This run uses the IHP SG13G2 PDK with a modified .lib file. The gates' delay, capacitance and power values were changed, so the results differ from those of the original IHP SG13G2. The other PDK files (.lef, .gds, wire RC) are unchanged.

## config.mk

```make
export PLATFORM = ihp-sg13g2
export DESIGN_NAME = mux_sel_buffered
export DESIGN_NICKNAME = d
export VERILOG_FILES = /design/src/rtl/mux_pkg.sv /design/src/rtl/mux_fifo.sv /design/src/rtl/mux_sel_buffered.sv
export SDC_FILE = /design/constraint.sdc
export NUM_CORES = 1
export LEC_CHECK = 0
export BUFFER_PORTS_ARGS = -buffer_cell sg13g2_buf_2
export CORE_MARGIN = 20
export CORE_UTILIZATION = 46
export CTS_CLUSTER_DIAMETER = 50
export DETAILED_ROUTE_END_ITERATION = 10
export LIB_FILES = /design/modified/sg13g2_stdcell_typ_1p20V_25C.lib
export PLACE_DENSITY = 0.78
export SETUP_SLACK_MARGIN = 0.05
export SLEW_MARGIN = 20
export SYNTH_ARGS = -nofsm -noshare
export SYNTH_HDL_FRONTEND = slang
export SYNTH_SLANG_ARGS = --single-unit
```

## constraint.sdc

```tcl
create_clock -name clk -period 1.22 [get_ports clk]
set_input_delay 0.183 -clock clk [delete_from_list [all_inputs] [get_ports clk]]
set_output_delay 0.183 -clock clk [all_outputs]
set_load 0.03 [all_outputs]
```

## src/rtl/mux_pkg.sv

```systemverilog
// Shared definitions for the datapath source multiplexers: selector encodings,
// the PC increment constant and the selector range check.
package mux_pkg;

    localparam logic [31:0] PC_INCR = 32'd4;

    // Selector encodings driven by the control unit.
    typedef enum logic [2:0] {
        SEL_PC     = 3'd0,
        SEL_INCR   = 3'd1,
        SEL_ALU    = 3'd2,
        SEL_ALUOUT = 3'd3,
        SEL_EPC    = 3'd4
    } sel_e;

    function automatic logic sel_in_range(input logic [31:0] sel, input int n);
        return (sel < 32'(n));
    endfunction

endpackage

```

## src/rtl/mux_fifo.sv

```systemverilog
// In-order buffer with explicit pointer wrap, occupancy counter and
// ready/valid decoded purely from registered state.
module mux_fifo #(
    parameter int W     = 35,
    parameter int DEPTH = 2,
    localparam int PTR_W = (DEPTH > 1) ? $clog2(DEPTH) : 1,
    localparam int CNT_W = $clog2(DEPTH + 1)
) (
    input  logic         clk,
    input  logic         reset,
    input  logic [W-1:0] push_data,
    input  logic         push_valid,
    output logic         push_ready,
    output logic [W-1:0] pop_data,
    output logic         pop_valid,
    input  logic         pop_ready
);

    logic [W-1:0]     mem [DEPTH];
    logic [PTR_W-1:0] wr_ptr;
    logic [PTR_W-1:0] rd_ptr;
    logic [CNT_W-1:0] count;
    logic             push;
    logic             pop;

    // Wrap is explicit so non-power-of-two depths never step past DEPTH-1.
    function automatic logic [PTR_W-1:0] ptr_next(input logic [PTR_W-1:0] p);
        if (p == PTR_W'(DEPTH - 1)) begin
            return '0;
        end
        return p + 1'b1;
    endfunction

    assign push_ready = (count != CNT_W'(DEPTH));
    assign pop_valid  = (count != '0);
    assign push       = push_valid && push_ready;
    assign pop        = pop_valid && pop_ready;
    assign pop_data   = pop_valid ? mem[rd_ptr] : '0;

    always_ff @(posedge clk) begin
        if (push) begin
            mem[wr_ptr] <= push_data;
        end
    end

    always_ff @(posedge clk) begin
        if (reset) begin
            wr_ptr <= '0;
            rd_ptr <= '0;
            count  <= '0;
        end else begin
            if (push) begin
                wr_ptr <= ptr_next(wr_ptr);
            end
            if (pop) begin
                rd_ptr <= ptr_next(rd_ptr);
            end
            case ({push, pop})
                2'b10:   count <= count + 1'b1;
                2'b01:   count <= count - 1'b1;
                default: count <= count;
            endcase
        end
    end

endmodule

```

## src/rtl/mux_sel_buffered.sv

```systemverilog
// Channel/constant source multiplexer whose selected word is captured into a
// small in-order buffer; out-of-range selectors fall back to channel 0.
module mux_sel_buffered
    import mux_pkg::*;
#(
    parameter int          WIDTH     = 32,
    parameter int          N_IN      = 5,
    parameter int          SEL_W     = 3,
    parameter int          CONST_IDX = 1,
    parameter logic [31:0] CONST_VAL = PC_INCR,
    parameter int          DEPTH     = 2
) (
    input  logic                  clk,
    input  logic                  reset,
    input  logic [SEL_W-1:0]      sel,
    input  logic [N_IN*WIDTH-1:0] data_in,
    input  logic                  in_valid,
    output logic                  in_ready,
    output logic [WIDTH-1:0]      data_out,
    output logic [SEL_W-1:0]      sel_out,
    output logic                  out_valid,
    input  logic                  out_ready,
    output logic                  sel_err
);

    localparam logic [WIDTH-1:0] CONST_WORD = WIDTH'(CONST_VAL);

    logic                   in_range;
    logic                   is_const;
    logic [SEL_W-1:0]       eff_sel;
    logic [WIDTH-1:0]       chan_word;
    logic [WIDTH-1:0]       sel_word;
    logic [SEL_W+WIDTH-1:0] push_entry;
    logic [SEL_W+WIDTH-1:0] head_entry;
    logic                   accept;

    assign in_range = sel_in_range(32'(sel), N_IN);
    assign is_const = (sel == SEL_W'(CONST_IDX));
    assign eff_sel  = in_range ? sel : '0;

    always_comb begin
        chan_word = '0;
        for (int k = 0; k < N_IN; k++) begin
            if (eff_sel == SEL_W'(k)) begin
                chan_word = data_in[k*WIDTH +: WIDTH];
            end
        end
    end

    assign sel_word   = is_const ? CONST_WORD : chan_word;
    assign push_entry = {eff_sel, sel_word};

    // A transfer happens on a side exactly in a cycle where valid and ready
    // are both high at the rising edge; in_ready depends only on registered
    // occupancy, so a full buffer refuses input even while it is popping.
    assign accept = in_valid && in_ready;

    always_ff @(posedge clk) begin
        if (reset) begin
            sel_err <= 1'b0;
        end else if (accept && !in_range) begin
            sel_err <= 1'b1;
        end
    end

    mux_fifo #(
        .W     (SEL_W + WIDTH),
        .DEPTH (DEPTH)
    ) u_fifo (
        .clk        (clk),
        .reset      (reset),
        .push_data  (push_entry),
        .push_valid (in_valid),
        .push_ready (in_ready),
        .pop_data   (head_entry),
        .pop_valid  (out_valid),
        .pop_ready  (out_ready)
    );

    assign data_out = head_entry[WIDTH-1:0];
    assign sel_out  = head_entry[WIDTH +: SEL_W];

endmodule
```

## ihp-sg13g2_excerpts/config.mk

```make
# Some lines of ihp-sg13g2/config.mk
# The design's config.mk overrides what is set with ?=.
export DONT_USE_CELLS += \
sg13g2_lgcp_1 \
sg13g2_sighold \
sg13g2_slgcp_1 \
sg13g2_dfrbp_2
export IO_PLACER_V ?= Metal2
export IO_PLACER_H ?= Metal3
export CORE_MARGIN ?= 17.5
export PLACE_DENSITY ?= 0.65
export MIN_ROUTING_LAYER    ?= Metal2
export MAX_ROUTING_LAYER    ?= Metal5
```

## ihp-sg13g2_excerpts/tech.lef

```lef
# Some lines of ihp-sg13g2/lef/sg13g2_tech.lef
LAYER Metal2
  TYPE ROUTING ;
  DIRECTION VERTICAL ;
  PITCH 0.48 ;
  WIDTH 0.20 ;
END Metal2
LAYER Metal3
  TYPE ROUTING ;
  DIRECTION HORIZONTAL ;
  PITCH 0.42 ;
  WIDTH 0.20 ;
END Metal3
LAYER Metal4
  TYPE ROUTING ;
  DIRECTION VERTICAL ;
  PITCH 0.48 ;
  WIDTH 0.20 ;
END Metal4
LAYER Metal5
  TYPE ROUTING ;
  DIRECTION HORIZONTAL ;
  PITCH 0.42 ;
  WIDTH 0.20 ;
END Metal5
# Some lines of ihp-sg13g2/lef/sg13g2_stdcell.lef
SITE CoreSite
  CLASS CORE ;
  SIZE 0.48 BY 3.78 ;
END CoreSite
```

## ihp-sg13g2_excerpts/setRC.tcl

```tcl
# Some lines of ihp-sg13g2/setRC.tcl
# kohm/um and pF/um, for estimates until the routed wires are extracted.
set_layer_rc -layer Metal2 -resistance 2.53519E-03 -capacitance 1.69121E-04
set_layer_rc -layer Metal3 -resistance 1.54329E-03 -capacitance 1.82832E-04
set_layer_rc -layer Metal4 -resistance 6.31424E-04 -capacitance 1.66454E-04
set_layer_rc -layer Metal5 -resistance 6.84051E-04 -capacitance 8.57431E-05
set_wire_rc -signal -resistance 2.07259E-03 -capacitance 1.73072E-04
set_wire_rc -clock -resistance 2.48603E-03 -capacitance 1.44812E-04
```

## ihp-sg13g2_excerpts/modified/cells.lib

```liberty
/* modified .lib: these are not the original PDK's values */
/* An excerpt, not the whole library; the values are the modified ones that the flow read. It holds,
   for a selection of cell families, the type with the most total area after synthesis (run 1). It
   also covers part of the worst setup path after synthesis (run 1). Delay tables are given for some
   arcs of that path, cut to the rows and columns near its slews and loads. Where several tables fit
   an arc's edges, the slowest sets its delay; tables that set no delay on this path are left out.
   Further tables are examples, with their first few index points only. Other cells, attributes and
   tables are omitted. */
/* /design/modified/sg13g2_stdcell_typ_1p20V_25C.lib (modified) */
library (sg13g2_stdcell_typ_1p20V_25C) {
  delay_model : table_lookup;
  capacitive_load_unit (1,pf);
  leakage_power_unit : "1pW";
  time_unit : "1ns";
  voltage_unit : "1V";
  input_threshold_pct_fall : 50;
  input_threshold_pct_rise : 50;
  nom_voltage : 1.2;
  output_threshold_pct_fall : 50;
  output_threshold_pct_rise : 50;
  slew_lower_threshold_pct_fall : 20;
  slew_lower_threshold_pct_rise : 20;
  slew_upper_threshold_pct_fall : 80;
  slew_upper_threshold_pct_rise : 80;
  power_lut_template (POWER_7x7ds1) {
    variable_1 : input_transition_time;
    variable_2 : total_output_net_capacitance;
  }
  lu_table_template (TIMING_DELAY_7x7ds1) {
    variable_1 : input_net_transition;
    variable_2 : total_output_net_capacitance;
  }
  power_lut_template (passive_POWER_7x1ds1) {
    variable_1 : input_transition_time;
  }
  cell (sg13g2_a21o_1) {
    area : 12.7008;
    cell_leakage_power : 74.3991;
    pin (X) {
      direction : "output";
      function : "((A1*A2)+B1)";
      max_capacitance : 0.3;
      timing () {
        related_pin : "A1";
        timing_sense : positive_unate;
        timing_type : combinational;
        cell_rise (TIMING_DELAY_7x7ds1) {
          index_1 ("0.0186, 0.0966");
          index_2 ("0.001, 0.0234");
          values ( \
            "0.109845, 0.205986", \
            "0.158634, 0.254944" \
          );
        }
      }
    }
    pin (A1) {
      direction : "input";
      capacitance : 0.00201101;
      rise_capacitance : 0.00200539;
      fall_capacitance : 0.00201664;
    }
    pin (A2) {
      direction : "input";
      capacitance : 0.00207743;
      rise_capacitance : 0.00211003;
      fall_capacitance : 0.00204483;
    }
    pin (B1) {
      direction : "input";
      capacitance : 0.00194741;
      rise_capacitance : 0.00199501;
      fall_capacitance : 0.00189981;
    }
  }
  cell (sg13g2_buf_1) {
    area : 7.2576;
    cell_leakage_power : 66.1902;
    pin (X) {
      direction : "output";
      function : "A";
      max_capacitance : 0.3;
      timing () {
        related_pin : "A";
        timing_sense : positive_unate;
        timing_type : combinational;
        cell_rise (TIMING_DELAY_7x7ds1) {
          index_1 ("0.0186, 0.0966");
          index_2 ("0.001, 0.0234");
          values ( \
            "0.0646112, 0.14991", \
            "0.107867, 0.193996" \
          );
        }
      }
    }
    pin (A) {
      direction : "input";
      capacitance : 0.00224076;
      rise_capacitance : 0.0022698;
      fall_capacitance : 0.00221171;
    }
  }
  cell (sg13g2_buf_2) {
    area : 9.072;
    pin (X) {
      direction : "output";
      function : "A";
      max_capacitance : 0.6;
      timing () {
        related_pin : "A";
        timing_sense : positive_unate;
        timing_type : combinational;
        cell_fall (TIMING_DELAY_7x7ds1) {
          index_1 ("0.0186, 0.0966");
          index_2 ("0.001, 0.0468, 0.078");
          values ( \
            "0.079362, 0.159338, 0.205018", \
            "0.126527, 0.208194, 0.253984" \
          );
        }
      }
    }
    pin (A) {
      direction : "input";
      capacitance : 0.00259307;
      rise_capacitance : 0.00263637;
      fall_capacitance : 0.00254976;
    }
  }
  cell (sg13g2_buf_4) {
    area : 14.5152;
    pin (X) {
      direction : "output";
      function : "A";
      max_capacitance : 1.2;
      timing () {
        related_pin : "A";
        timing_sense : positive_unate;
        timing_type : combinational;
        cell_rise (TIMING_DELAY_7x7ds1) {
          index_1 ("0.0186, 0.0966");
          index_2 ("0.001, 0.0936");
          values ( \
            "0.0921215, 0.190414", \
            "0.146331, 0.24616" \
          );
        }
      }
    }
    pin (A) {
      direction : "input";
      capacitance : 0.00366513;
      rise_capacitance : 0.00382061;
      fall_capacitance : 0.00350966;
    }
  }
  cell (sg13g2_dfrbpq_1) {
    area : 48.9888;
    cell_leakage_power : 290.994;
    pin (Q) {
      direction : "output";
      function : "IQ";
      max_capacitance : 0.3;
      timing () {
        related_pin : "CLK";
        timing_sense : non_unate;
        timing_type : rising_edge;
        cell_fall (TIMING_DELAY_7x7ds1) {
          index_1 ("0.0186, 0.0966, 0.174");
          index_2 ("0.001, 0.0234");
          values ( \
            "0.165085, 0.223756", \
            "0.205327, 0.264133", \
            "0.232379, 0.291154" \
          );
        }
      }
    }
    pin (CLK) {
      direction : "input";
      capacitance : 0.00249271;
      rise_capacitance : 0.00267242;
      fall_capacitance : 0.00228306;
      internal_power () {
        rise_power (passive_POWER_7x1ds1) {
          index_1 ("0.0186, 0.0966, 0.174");
          values ( \
            "0.0058548, 0.00565007, 0.00566406" \
          );
        }
      }
    }
    pin (D) {
      direction : "input";
      capacitance : 0.00127766;
      rise_capacitance : 0.00126858;
      fall_capacitance : 0.00128675;
    }
    pin (RESET_B) {
      direction : "input";
      capacitance : 0.00457799;
      rise_capacitance : 0.00458693;
      fall_capacitance : 0.00457054;
    }
    ff (IQ,IQN) {
      clear : "RESET_B'";
      clocked_on : "CLK";
      next_state : "D";
    }
  }
  cell (sg13g2_inv_1) {
    area : 5.4432;
    cell_leakage_power : 36.5419;
    pin (Y) {
      direction : "output";
      function : "!(A)";
      max_capacitance : 0.3;
      timing () {
        related_pin : "A";
        timing_sense : negative_unate;
        timing_type : combinational;
        cell_rise (TIMING_DELAY_7x7ds1) {
          index_1 ("0.0186, 0.0966");
          index_2 ("0.001, 0.0234, 0.039");
          values ( \
            "0.0269398, 0.111215, 0.167859", \
            "0.0521818, 0.166866, 0.225768" \
          );
        }
      }
    }
    pin (A) {
      direction : "input";
      capacitance : 0.00215059;
      rise_capacitance : 0.0021894;
      fall_capacitance : 0.00211178;
    }
  }
  cell (sg13g2_mux2_1) {
    area : 18.144;
    cell_leakage_power : 219.242;
    pin (X) {
      direction : "output";
      function : "(!S*A0)+(S*A1)";
      max_capacitance : 0.3;
      timing () {
        related_pin : "S";
        timing_sense : negative_unate;
        timing_type : combinational;
        when : "(A0 * !A1)";
        cell_fall (TIMING_DELAY_7x7ds1) {
          index_1 ("0.0186, 0.0966, 0.174");
          index_2 ("0.001, 0.0234");
          values ( \
            "0.205138, 0.302932", \
            "0.254548, 0.352236", \
            "0.286034, 0.383546" \
          );
        }
      }
      internal_power () {
        related_pin : "S";
        rise_power (POWER_7x7ds1) {
          index_1 ("0.0186, 0.0966");
          index_2 ("0.001, 0.0234");
          values ( \
            "0.00880447, 0.00917365", \
            "0.00871587, 0.00906633" \
          );
        }
      }
    }
    pin (A0) {
      direction : "input";
      capacitance : 0.00216883;
      rise_capacitance : 0.00220195;
      fall_capacitance : 0.0021357;
    }
    pin (A1) {
      direction : "input";
      capacitance : 0.00225;
      rise_capacitance : 0.00228298;
      fall_capacitance : 0.00221701;
    }
    pin (S) {
      direction : "input";
      capacitance : 0.00393924;
      rise_capacitance : 0.00397534;
      fall_capacitance : 0.00390314;
    }
  }
  cell (sg13g2_nand2b_1) {
    area : 9.072;
    pin (Y) {
      direction : "output";
      function : "!(!A_N*B)";
      max_capacitance : 0.3;
      timing () {
        related_pin : "A_N";
        timing_sense : positive_unate;
        timing_type : combinational;
        cell_fall (TIMING_DELAY_7x7ds1) {
          index_1 ("0.0186, 0.0966");
          index_2 ("0.001, 0.0234, 0.039");
          values ( \
            "0.0551323, 0.139644, 0.196033", \
            "0.0834751, 0.168509, 0.225034" \
          );
        }
      }
    }
    pin (A_N) {
      direction : "input";
      capacitance : 0.00150226;
      rise_capacitance : 0.00152231;
      fall_capacitance : 0.00148221;
    }
    pin (B) {
      direction : "input";
      capacitance : 0.002027;
      rise_capacitance : 0.00210629;
      fall_capacitance : 0.00194772;
    }
  }
  cell (sg13g2_nand3_1) {
    area : 9.072;
    cell_leakage_power : 77.5945;
    pin (Y) {
      direction : "output";
      function : "!(A*B*C)";
      max_capacitance : 0.3;
      timing () {
        related_pin : "C";
        timing_sense : negative_unate;
        timing_type : combinational;
        cell_rise (TIMING_DELAY_7x7ds1) {
          index_1 ("0.0186, 0.0966");
          index_2 ("0.001, 0.0234, 0.039");
          values ( \
            "0.0276202, 0.0843868, 0.122708", \
            "0.0543432, 0.122841, 0.16196" \
          );
        }
      }
      internal_power () {
        related_pin : "C";
        rise_power (POWER_7x7ds1) {
          index_1 ("0.0186, 0.0966");
          index_2 ("0.001, 0.0234");
          values ( \
            "0.00202568, 0.00203595", \
            "0.00184282, 0.00194405" \
          );
        }
      }
    }
    pin (A) {
      direction : "input";
      capacitance : 0.00192945;
      rise_capacitance : 0.00195355;
      fall_capacitance : 0.00190535;
    }
    pin (B) {
      direction : "input";
      capacitance : 0.00201636;
      rise_capacitance : 0.00208699;
      fall_capacitance : 0.00194573;
    }
    pin (C) {
      direction : "input";
      capacitance : 0.00199604;
      rise_capacitance : 0.00207717;
      fall_capacitance : 0.00191492;
    }
  }
  cell (sg13g2_nor2_1) {
    area : 7.2576;
    cell_leakage_power : 47.2664;
    pin (Y) {
      direction : "output";
      function : "!(A+B)";
      max_capacitance : 0.3;
      timing () {
        related_pin : "A";
        timing_sense : negative_unate;
        timing_type : combinational;
        cell_rise (TIMING_DELAY_7x7ds1) {
          index_1 ("0.0186, 0.0966");
          index_2 ("0.001, 0.0234");
          values ( \
            "0.0599855, 0.247271", \
            "0.0938232, 0.291777" \
          );
        }
      }
    }
    pin (A) {
      direction : "input";
      capacitance : 0.00218929;
      rise_capacitance : 0.00216877;
      fall_capacitance : 0.00220981;
    }
    pin (B) {
      direction : "input";
      capacitance : 0.00210172;
      rise_capacitance : 0.00215479;
      fall_capacitance : 0.00204864;
    }
  }
  cell (sg13g2_o21ai_1) {
    area : 9.072;
    cell_leakage_power : 53.1888;
    pin (Y) {
      direction : "output";
      function : "!((A1+A2)*B1)";
      max_capacitance : 0.3;
      timing () {
        related_pin : "A1";
        timing_sense : negative_unate;
        timing_type : combinational;
        cell_rise (TIMING_DELAY_7x7ds1) {
          index_1 ("0.0186, 0.0966, 0.174");
          index_2 ("0.001, 0.0234, 0.039");
          values ( \
            "0.0975886, 0.326495, 0.483237", \
            "0.139209, 0.373807, 0.530961", \
            "0.166271, 0.414297, 0.572027" \
          );
        }
      }
    }
    pin (A1) {
      direction : "input";
      capacitance : 0.00269724;
      rise_capacitance : 0.00277134;
      fall_capacitance : 0.00262314;
    }
    pin (A2) {
      direction : "input";
      capacitance : 0.00267248;
      rise_capacitance : 0.00282203;
      fall_capacitance : 0.00252293;
    }
    pin (B1) {
      direction : "input";
      capacitance : 0.0025677;
      rise_capacitance : 0.0026397;
      fall_capacitance : 0.00249571;
    }
  }
  cell (sg13g2_or3_1) {
    area : 12.7008;
    cell_leakage_power : 110.95;
    pin (X) {
      direction : "output";
      function : "(A+B+C)";
      max_capacitance : 0.3;
      timing () {
        related_pin : "A";
        timing_sense : positive_unate;
        timing_type : combinational;
        cell_rise (TIMING_DELAY_7x7ds1) {
          index_1 ("0.0186, 0.0966, 0.174");
          index_2 ("0.001, 0.0234, 0.039");
          values ( \
            "0.0716576, 0.146739, 0.195257", \
            "0.117041, 0.192559, 0.241033", \
            "0.147895, 0.224626, 0.273058" \
          );
        }
      }
    }
    pin (A) {
      direction : "input";
      capacitance : 0.00210133;
      rise_capacitance : 0.0021099;
      fall_capacitance : 0.00209276;
    }
    pin (B) {
      direction : "input";
      capacitance : 0.00204738;
      rise_capacitance : 0.00207715;
      fall_capacitance : 0.00201761;
    }
    pin (C) {
      direction : "input";
      capacitance : 0.00194649;
      rise_capacitance : 0.00202451;
      fall_capacitance : 0.00186849;
    }
  }
  cell (sg13g2_tiehi) {
    area : 7.2576;
    cell_leakage_power : 47.6142;
    pin (L_HI) {
      direction : "output";
      function : "1";
    }
  }
  cell (sg13g2_xor2_1) {
    area : 14.5152;
    cell_leakage_power : 168.183;
    pin (X) {
      direction : "output";
      function : "(A^B)";
      max_capacitance : 0.3;
      timing () {
        related_pin : "A";
        timing_sense : non_unate;
        timing_type : combinational;
        cell_rise (TIMING_DELAY_7x7ds1) {
          index_1 ("0.0186, 0.0966");
          index_2 ("0.001, 0.0234");
          values ( \
            "0.0622498, 0.202107", \
            "0.09258, 0.237193" \
          );
        }
      }
    }
    pin (A) {
      direction : "input";
      capacitance : 0.00402169;
      rise_capacitance : 0.00406955;
      fall_capacitance : 0.00397382;
    }
    pin (B) {
      direction : "input";
      capacitance : 0.00359493;
      rise_capacitance : 0.00365174;
      fall_capacitance : 0.00353812;
    }
  }
}
```

The following results are with the modified .lib, not the original.
# Use of the excerpt's cells after synthesis (run 1)
# synth_cells_by_type
cell,n,area_um2
dfrbpq_1,76,3723.1
mux2_1,96,1741.8
nand3_1,64,580.6
a21o_1,32,406.4
nand2b_1,41,372.0
inv_1,36,196.0
buf_1,25,181.4
buf_2,12,108.9
o21ai_1,7,63.5
nor2_1,8,58.1
buf_4,3,43.5
xor2_1,1,14.5
or3_1,1,12.7
tiehi,1,7.3
other types (8),133,1289.9
all cells,536,8799.7

# Worst setup path after synthesis (run 1), arc by arc
# Ideal clock, no wire load.
# synth_launch
path_type,reg2reg
launch_clock_arrival_ns,0.0000
# synth_path_arcs
cell,pins,edges,input_transition_ns,fanout,load_pF,arc_delay_ns
dfrbpq_1,CLK to Q,rise to fall,0.0000,5,0.0095,0.1778
nand2b_1,A_N to Y,fall to fall,0.0416,1,0.0026,0.0694
buf_2,A to X,fall to fall,0.0304,5,0.0378,0.1509
nand3_1,C to Y,fall to rise,0.0898,1,0.0023,0.0558
buf_1,A to X,rise to rise,0.0382,2,0.0065,0.0963
buf_4,A to X,rise to rise,0.0483,10,0.0394,0.1538
buf_4,A to X,rise to rise,0.0734,10,0.0398,0.1718
mux2_1,S to X,rise to fall,0.0747,1,0.0013,0.2419
# synth_capture
arrival_ns,1.1177
required_ns,1.0840
setup_slack_ns,-0.0337

The following results are with the modified .lib, not the original.
==> out/qor.yml, run 1 <==
run_status:
  outcome: "finished, violations left"
  violations: "fanout limit, setup timing"
sta:
  setup_repair_after_global_routing_missed_its_margin: "yes"
  holdWs_ns: 0.0606
  fmaxAchievable_ghz: 0.652
  min_period_over_period: 1.26
  period_minus_slack_ns: 1.53
  maxSlewViolCount: 0
  setup_violations: 105
  final_hold_viol_count: 0
  slew_headroom: 0.899
  worst-slew-pin-transition_ns: 0.253
  setup_total_negative_slack_ns: -17.32
  drv_fanout: 1
  worst_slack_ns: -0.315
  clock-skew-final_ns: 0.00608
power_and_ir_drop:
  power.density_cell_area_nw_per_um2: 426
  fin_total_pwr_mw: 5.72
  p_int_mw: 4.21
  p_comb_frac: 0.313
  highest_ir_drop_seen_on_vdd_mv: 8.22
  netSwitchingFraction: 0.264
  leakage_nw: 329
  clock_power_share: 0.280
  p_sw_mw: 1.51
  seqPwrFrac: 0.407
logic_synthesis:
  synth.largest_area_cell: "sg13g2_dfrbpq_1"
  synth_top_area_share: 0.423
  yosysMostFrequentCell: "sg13g2_mux2_1"
  yosys.cell_types.count: 22
  top_cell_types_by_occurrence_after_synthesis: "sg13g2_mux2_1, sg13g2_dfrbpq_1, sg13g2_nand2_1"
  synth_seq_area_share: 0.423
  yosys-top-cells-area: "sg13g2_dfrbpq_1, sg13g2_mux2_1, sg13g2_nand3_1"
  synth_area_um2: 8800
  postSynthRegisterBits: 76
  synth_warnings: 1
  most_used_flip_flop_cell_after_synthesis: "sg13g2_dfrbpq_1"
  synth.avg_cell_area_um2: 16.4
  synthCells: 536
clocking:
  tritoncts.num_buffers: 17
  cts_tree: "done"
  ctsLongestPathBuffers: 2
  htree_num_levels: 4
  clk_pin_slew_ns: 0.05
  insertion_delay_ns: 0.44
  ctsRootBufferMaster: "sg13g2_buf_4"
  sinks_on_the_clock_net: 76
route:
  routed_wire_length_per_instance_um: 27.4
  first_pass_iters: 4
  num_vias: 4567
  drt-vias-per-instance: 5.40
  antenna_left: 0
  postRouteWirelength_mm: 23.2
  remaining_drc_errors: 0
  initial_drc_count: 251
setup_path:
  cp_max_fo: 8
  worst_r2r_startpoint: "u_fifo.count[0]$_SDFFE_PP0P_"
  register_to_register_path_depth: 8
  worst_r2r_setup_slack_ns: -0.21
  critPathKind: "register to output port"
  critical_path.startpoint_type: "register"
  crit_required_ns: 1.04
  critPathCaptureType: "output port"
  r2r_end: "u_fifo.mem[1][23]$_DFFE_PP_"
  worstPathArrival_ns: 1.35
min_path:
  hold_sp: "out_ready"
  hold-path-endpoint: "u_fifo.count[1]$_SDFFE_PP0P_"
  worst_hold_path_type: "input pin to register"
  worstHoldPathCells: 3
job:
  max-cap-violations: 0
floorplanning:
  tap_cells: 0
  placementRows: 35
  die_area_um2: 31800
  initial_utilization: 0.483
  core_region_area_um2: 18200
  num_io_pins: 205
  fp.dieH_um: 178
  die_width_um: 178
global_routing:
  grt_antenna_before_repair: 0
  grt_pass1_wl_mm: 33.9
  number_of_global_route_vias_before_repair: 4683
  grt_max_degree: 17
  congestion_overflow_gr: 0
  grtUsageTotal: 0.0954
layout:
  area_growth_syn_to_layout_pct: 52.7
  antennaDiodeCount: 0
  layout-drive-gt1-share: 0.366
  fin_nets: 1011
  fillerInstances: 744
place:
  gp_routability_congestion: 0.551
  dp.final_hpwl_mm: 17.8
  buffer_ports.inserted: 172
worst max-delay path by stage:
stage                             endpoint  slack, ns  cells past startpoint                    startpoint
6_report                      data_out[16]      -0.31                      5  u_fifo.count[1]$_SDFFE_PP0P_
5_1_grt                       data_out[16]      -0.39                      5  u_fifo.count[1]$_SDFFE_PP0P_
4_1_cts                       data_out[26]      -0.28                      5                      register
3_5_place_dp   u_fifo.mem[0][17]$_DFFE_PP_      -0.22                      8                        sel[0]
3_3_place_gp   u_fifo.mem[1][17]$_DFFE_PP_      -0.21                      8                        sel[0]
2_1_floorplan   u_fifo.mem[1][0]$_DFFE_PP_      0.007                      7                        sel[0]
cells by family (layout without fill, tap and decap cells):
family	count (synthesis)	count (layout)	synth area share
and+or+nand+nor	196	196	0.187
muxes	96	96	0.198
buffers and inverters	84	319	0.0915
AOI/OAI and AO/OA	82	82	0.0983
DFF	76	76	0.423
other	1	76	0.000825
xor gates and xnor gates	1	1	0.00165
cell usage in the layout, fill, tap and decap left out:
cell,n
sg13g2_buf_2,151
sg13g2_mux2_1,96
sg13g2_buf_8,91
sg13g2_tiehi,76
sg13g2_nand2_1,73
sg13g2_dfrbpq_1,73
sg13g2_nand3_1,64
sg13g2_nand2b_1,39
sg13g2_a21oi_2,35
sg13g2_inv_1,35
sg13g2_a21o_1,32
sg13g2_buf_1,20
sg13g2_buf_16,16
sg13g2_o21ai_1,7
sg13g2_a21oi_1,5
sg13g2_nor2_2,4
sg13g2_nor2_1,4
sg13g2_buf_4,4
sg13g2_a22oi_1,3
sg13g2_nand3b_1,3
sg13g2_dfrbpq_2,3
sg13g2_nand2b_2,2
sg13g2_nand2_2,2
sg13g2_nor2b_1,2
sg13g2_inv_8,1
sg13g2_or3_1,1
sg13g2_nor3_1,1
sg13g2_xor2_1,1
sg13g2_nor2b_2,1
sg13g2_dlygate4sd3_1,1
power by group through the flow:
stage,sequential (mW),combinational [mW],clock [mW]
floorplan,2.27,0.869,0
global placement,2.32,1.27,0
detailed placement,2.35,1.31,0
CTS,2.33,1.69,1.63
global route,2.37,1.92,1.73
finish,2.33,1.79,1.60
state kept, by name, indices dropped and copies added, names as in the netlist, named ones only:
register,cells
u_fifo.mem,70
u_fifo.count,2
u_fifo.wr_ptr,1
u_fifo.rd_ptr,1
sel_err,1
layer usage:
metal | vias up | track usage | wire [um]
Metal4 | 0 | 0.00115 | 769
Metal2 | 2026 | 0.255 | 13200
Metal3 | 135 | 0.139 | 9160
Metal5 | - | 0 | 0
Metal1 | 2406 | - | -
worst max-delay path, stage by stage (launching register included):
cell,delay [ns]
sg13g2_dfrbpq_2,0.22
sg13g2_nor2_2,0.17
sg13g2_buf_8,0.20
sg13g2_buf_16,0.12
sg13g2_a21oi_2,0.06
sg13g2_buf_8,0.14
area by class of cell:
| class | count | area [um2] | share of cell area |
|---|---|---|---|
| Inverter | 36 | 209 | 0.0155 |
| Sequential cell | 76 | 3730 | 0.277 |
| Timing Repair Buffer | 262 | 4030 | 0.300 |
| Tie cell | 76 | 552 | 0.0410 |
| Clock buffer | 21 | 428 | 0.0319 |
| Multi-Input combinational cell | 375 | 4490 | 0.334 |
metrics by stage:
| step | setup WS (ns) | std cells | util | area (um2) |
|---|---|---|---|---|
| final | -0.315 | 846 | 0.737 | 13400 |
| after global routing | -0.388 | 846 | 0.737 | 13400 |
| after CTS | -0.282 | 841 | 0.718 | 13100 |
| after detailed placement | -0.215 | 806 | 0.619 | 11300 |
| after global placement | -0.212 | 806 | 0.619 | 11300 |
| after floorplan | 0.00716 | 611 | - | 9380 |
what timing repair did:
item                                   in CTS  in global routing
setup buffers                              13                 10
hold buffers                                1                  0
endpoints found under the hold margin       6                  0
pin swaps                                  33                  9
resized for setup                         172                 30
setup endpoints to repair                  73                104
(Power assumes the default switching activity.)
==> run 2: changes to the inputs <==
--- a/config.mk
+++ b/config.mk
@@ -5,13 +5,13 @@
 export SDC_FILE = /design/constraint.sdc
 export NUM_CORES = 1
 export LEC_CHECK = 0
-export BUFFER_PORTS_ARGS = -buffer_cell sg13g2_buf_2
 export CORE_MARGIN = 20
-export CORE_UTILIZATION = 46
+export CORE_UTILIZATION = 55
 export CTS_CLUSTER_DIAMETER = 50
 export DETAILED_ROUTE_END_ITERATION = 10
+export DONT_BUFFER_PORTS = 1
 export LIB_FILES = /design/modified/sg13g2_stdcell_typ_1p20V_25C.lib
-export PLACE_DENSITY = 0.78
+export PLACE_DENSITY = 0.73
 export SETUP_SLACK_MARGIN = 0.05
 export SLEW_MARGIN = 20
 export SYNTH_ARGS = -nofsm -noshare
==> constraint.sdc (replaced) <==
create_clock -name clk -period 1.5 [get_ports clk]
set_input_delay 0.225 -clock clk [delete_from_list [all_inputs] [get_ports clk]]
set_output_delay 0.225 -clock clk [all_outputs]
set_load 0.03 [all_outputs]
The following results are with the modified .lib, not the original.
==> run 2 against run 1 <==
Against the previous run:
- critical endpoint is now data_out[24]
- clock power down 19%
- design area shrank 16%
- clock skew is 0.0024 ns lower
- register-to-register slack gained 0.22 ns
- non-clock buffer count is 151 lower
- via count is 12% lower
- global-route usage increased by 0.35 points
- sequential power decreased by 19%
- power is 24% lower
- the flow still finishes with violations (fanout limit, setup timing)
- critical path type unchanged
- largest power group unchanged
- sequential share of layout area grew 5.4 points
- die area fell by 13%
- final cell count decreased by 18%
==> out/qor.yml, run 2 (same netlist as run 1, synthesis figures left out) <==
run_status:
  outcome: "finished, violations left"  # unchanged
  violations: "fanout limit, setup timing"  # unchanged
global_routing:
  congestion_overflow_gr: 0  # unchanged
  number_of_global_route_vias_before_repair: 4246  # was 4683
  grt_antenna_before_repair: 0  # unchanged
  grtUsageTotal: 0.0988  # was 0.0954
  grt_pass1_wl_mm: 31.2  # was 33.9 mm
  grt_max_degree: 41  # was 17
sta:
  maxSlewViolCount: 0  # unchanged
  clock-skew-final_ns: 0.00366  # was 0.00608 ns
  worst-slew-pin-transition_ns: 0.243  # was 0.253 ns
  setup_repair_after_global_routing_missed_its_margin: "yes"  # unchanged
  setup_total_negative_slack_ns: -1.58  # was -17.32 ns
  slew_headroom: 0.903  # was 0.899
  worst_slack_ns: -0.0904  # was -0.315 ns
  final_hold_viol_count: 0  # unchanged
  min_period_over_period: 1.06
  setup_violations: 28  # was 105
  fmaxAchievable_ghz: 0.629
  drv_fanout: 1  # unchanged
  period_minus_slack_ns: 1.59
layout:
  area_growth_syn_to_layout_pct: 27.9  # was 52.7%
  antennaDiodeCount: 0  # unchanged
  mostFrequentLayoutCell: "sg13g2_mux2_1"  # was sg13g2_buf_2
  max_reg_flops: 70  # unchanged
  largest-register: "u_fifo.mem"  # unchanged
  layout-drive-gt1-share: 0.206  # was 0.366
  fillerInstances: 669  # was 744
  fin_nets: 860  # was 1011
  reg_top3: "u_fifo.mem (70), u_fifo.count (2)"  # unchanged
  layout.cells.most_common_list: "sg13g2_mux2_1, sg13g2_tiehi, sg13g2_dfrbpq_1, sg13g2_nand2_1, sg13g2_buf_8"  # was sg13g2_buf_2, sg13g2_mux2_1, sg13g2_buf_8, sg13g2_tiehi
place:
  buffer_ports.inserted: 0  # was 172
  preCtsSetupSlack_ns: 0.00587  # was -0.215 ns
  gp_routability_congestion: 0.638  # was 0.551
  dp.final_hpwl_mm: 15.4  # was 17.8 mm
setup_path:
  crit_start: "u_fifo.count[1]$_SDFFE_PP0P_"  # unchanged
  crit_required_ns: 1.27  # was 1.04 ns
  critPathCaptureType: "output port"  # unchanged
  worst_r2r_startpoint: "u_fifo.count[1]$_SDFFE_PP0P_"  # was u_fifo.count[0]$_SDFFE_PP0P_
  setup.worst_path.end: "data_out[24]"  # was data_out[16]
  worst_r2r_setup_slack_ns: 0.01  # was -0.21 ns
  register_to_register_path_depth: 7  # was 8
  critical_path.startpoint_type: "register"  # unchanged
  cp_max_fo: 8  # unchanged
  critPathKind: "register to output port"  # unchanged
  worstPathArrival_ns: 1.37  # was 1.35 ns
route:
  antenna_left: 0  # unchanged
  postRouteWirelength_mm: 20.5  # was 23.2 mm
  drt-vias-per-instance: 5.79  # was 5.40
  remaining_drc_errors: 0  # unchanged
  initial_drc_count: 202  # was 251
  routed_wire_length_per_instance_um: 29.5  # was 27.4 um
  num_vias: 4021  # was 4567
  first_pass_iters: 4  # unchanged
clocking:
  ctsLongestPathBuffers: 2  # unchanged
  ctsRootBufferMaster: "sg13g2_buf_4"  # unchanged
  tritoncts.num_buffers: 17  # unchanged
  clk_pin_slew_ns: 0.04  # was 0.05 ns
  cts_tree: "done"  # unchanged
  htree_num_levels: 4  # unchanged
  sinks_on_the_clock_net: 76  # unchanged
  insertion_delay_ns: 0.44  # about the same
floorplanning:
  num_io_pins: 205  # unchanged
  initial_utilization: 0.576  # was 0.483
  core_region_area_um2: 15300  # was 18200 um2
  tap_cells: 0  # unchanged
  placementRows: 32  # was 35
  die_width_um: 166  # was 178 um
  die_area_um2: 27700  # was 31800 um2
  fp.dieH_um: 166  # was 178 um
power_and_ir_drop:
  leakage_nw: 258  # was 329 nW
  seqPwrFrac: 0.434  # was 0.407
  p_int_mw: 3.22  # was 4.21 mW
  netSwitchingFraction: 0.263  # was 0.264
  p_sw_mw: 1.15  # was 1.51 mW
  fin_total_pwr_mw: 4.37  # was 5.72 mW
  p_comb_frac: 0.268  # was 0.313
  clock_power_share: 0.299  # was 0.280
  highest_ir_drop_seen_on_vdd_mv: 10.5  # was 8.22 mV
  power.density_cell_area_nw_per_um2: 388  # was 426 nW/um2
job:
  max-cap-violations: 0  # unchanged
min_path:
  worst_hold_path_type: "input pin to register"  # unchanged
[run 2: changes by cell type in the layout (fill, tap and decap cells not counted), moves of 5 or more]
| cell | before | now |
|---|---|---|
| sg13g2_buf_16 | 16 | 2 |
| sg13g2_buf_8 | 91 | 66 |
| sg13g2_buf_1 | 20 | 28 |
| sg13g2_nand2_2 | 2 | 7 |
| sg13g2_buf_2 | 151 | 17 |
| sg13g2_dlygate4sd3_1 | 1 | 7 |
| sg13g2_buf_4 | 4 | 12 |
| sg13g2_nand2_1 | 73 | 68 |
[run 2: final cells by class]
type	count	area [um2]	share of cell area
clock buffers	21	428	0.0381
inverters	36	196	0.0174
multi-input cells	375	4480	0.398
flip-flops and latches	76	3730	0.331
tie cells	76	552	0.0490
repair buffers	111	1870	0.166
[run 2: what timing repair did]
action | in CTS | in global routing
hold buffers | 7 | 0
gates resized for setup | 100 | 17
setup buffers | 11 | 8
hold endpoints to repair | 11 | 0
setup endpoints to repair | 44 | 69
pin swaps | 20 | 7
[run 2: per-stage QoR]
| stage | hold WS [ns] | std cells | cell area [um2] | util |
|---|---|---|---|---|
| global placement | 0.290 | 651 | 9810 | 0.642 |
| global route | 0.0168 | 695 | 11300 | 0.737 |
| CTS | 0.000238 | 690 | 11100 | 0.728 |
| finish | 0.0159 | 695 | 11300 | 0.737 |
| floorplan | 0.280 | 611 | 9340 | - |
| detailed placement | 0.298 | 651 | 9810 | 0.642 |
[run 2: how the worst min path moves through the flow]
stage / endpoint / cells past startpoint / from
after floorplan: u_fifo.mem[1][32]$_DFFE_PP_ / 2 / u_fifo.mem[1][32]$_DFFE_PP_
after global placement: u_fifo.mem[0][34]$_DFFE_PP_ / 2 / u_fifo.mem[0][34]$_DFFE_PP_
after global routing: u_fifo.count[1]$_SDFFE_PP0P_ / 2 / out_ready
after detailed placement: sel_err$_SDFFE_PP0P_ / 1 / reset
final: u_fifo.mem[0][32]$_DFFE_PP_ / 2 / sel[2]
after CTS: u_fifo.count[1]$_SDFFE_PP0P_ / 2 / out_ready
[run 2: power by group through the flow]
stage,clock [mW],combinational (mW),sequential (mW)
2_1_floorplan,0,0.705,1.85
3_3_place_gp,0,0.907,1.89
3_5_place_dp,0,0.934,1.91
4_1_cts,1.33,1.13,1.89
5_1_grt,1.40,1.26,1.92
6_report,1.30,1.17,1.89
[run 2: per-layer routing]
metal | global-route usage | up-vias | routed length, um | part of all wire
Metal2 | 0.260 | 1794 | 11100 | 0.54
Metal1 | - | 2100 | - | -
Metal3 | 0.148 | 127 | 8560 | 0.42
Metal5 | 0 | - | 0 | 0
Metal4 | 0.000971 | 0 | 841 | 0.041
[run 2: critical path: stages (launching register included)]
cell             delay [ns]
sg13g2_dfrbpq_2        0.20
sg13g2_nor2_2          0.14
sg13g2_buf_2           0.16
sg13g2_buf_8           0.12
sg13g2_buf_16          0.11
sg13g2_a21oi_2         0.05
sg13g2_buf_8           0.14
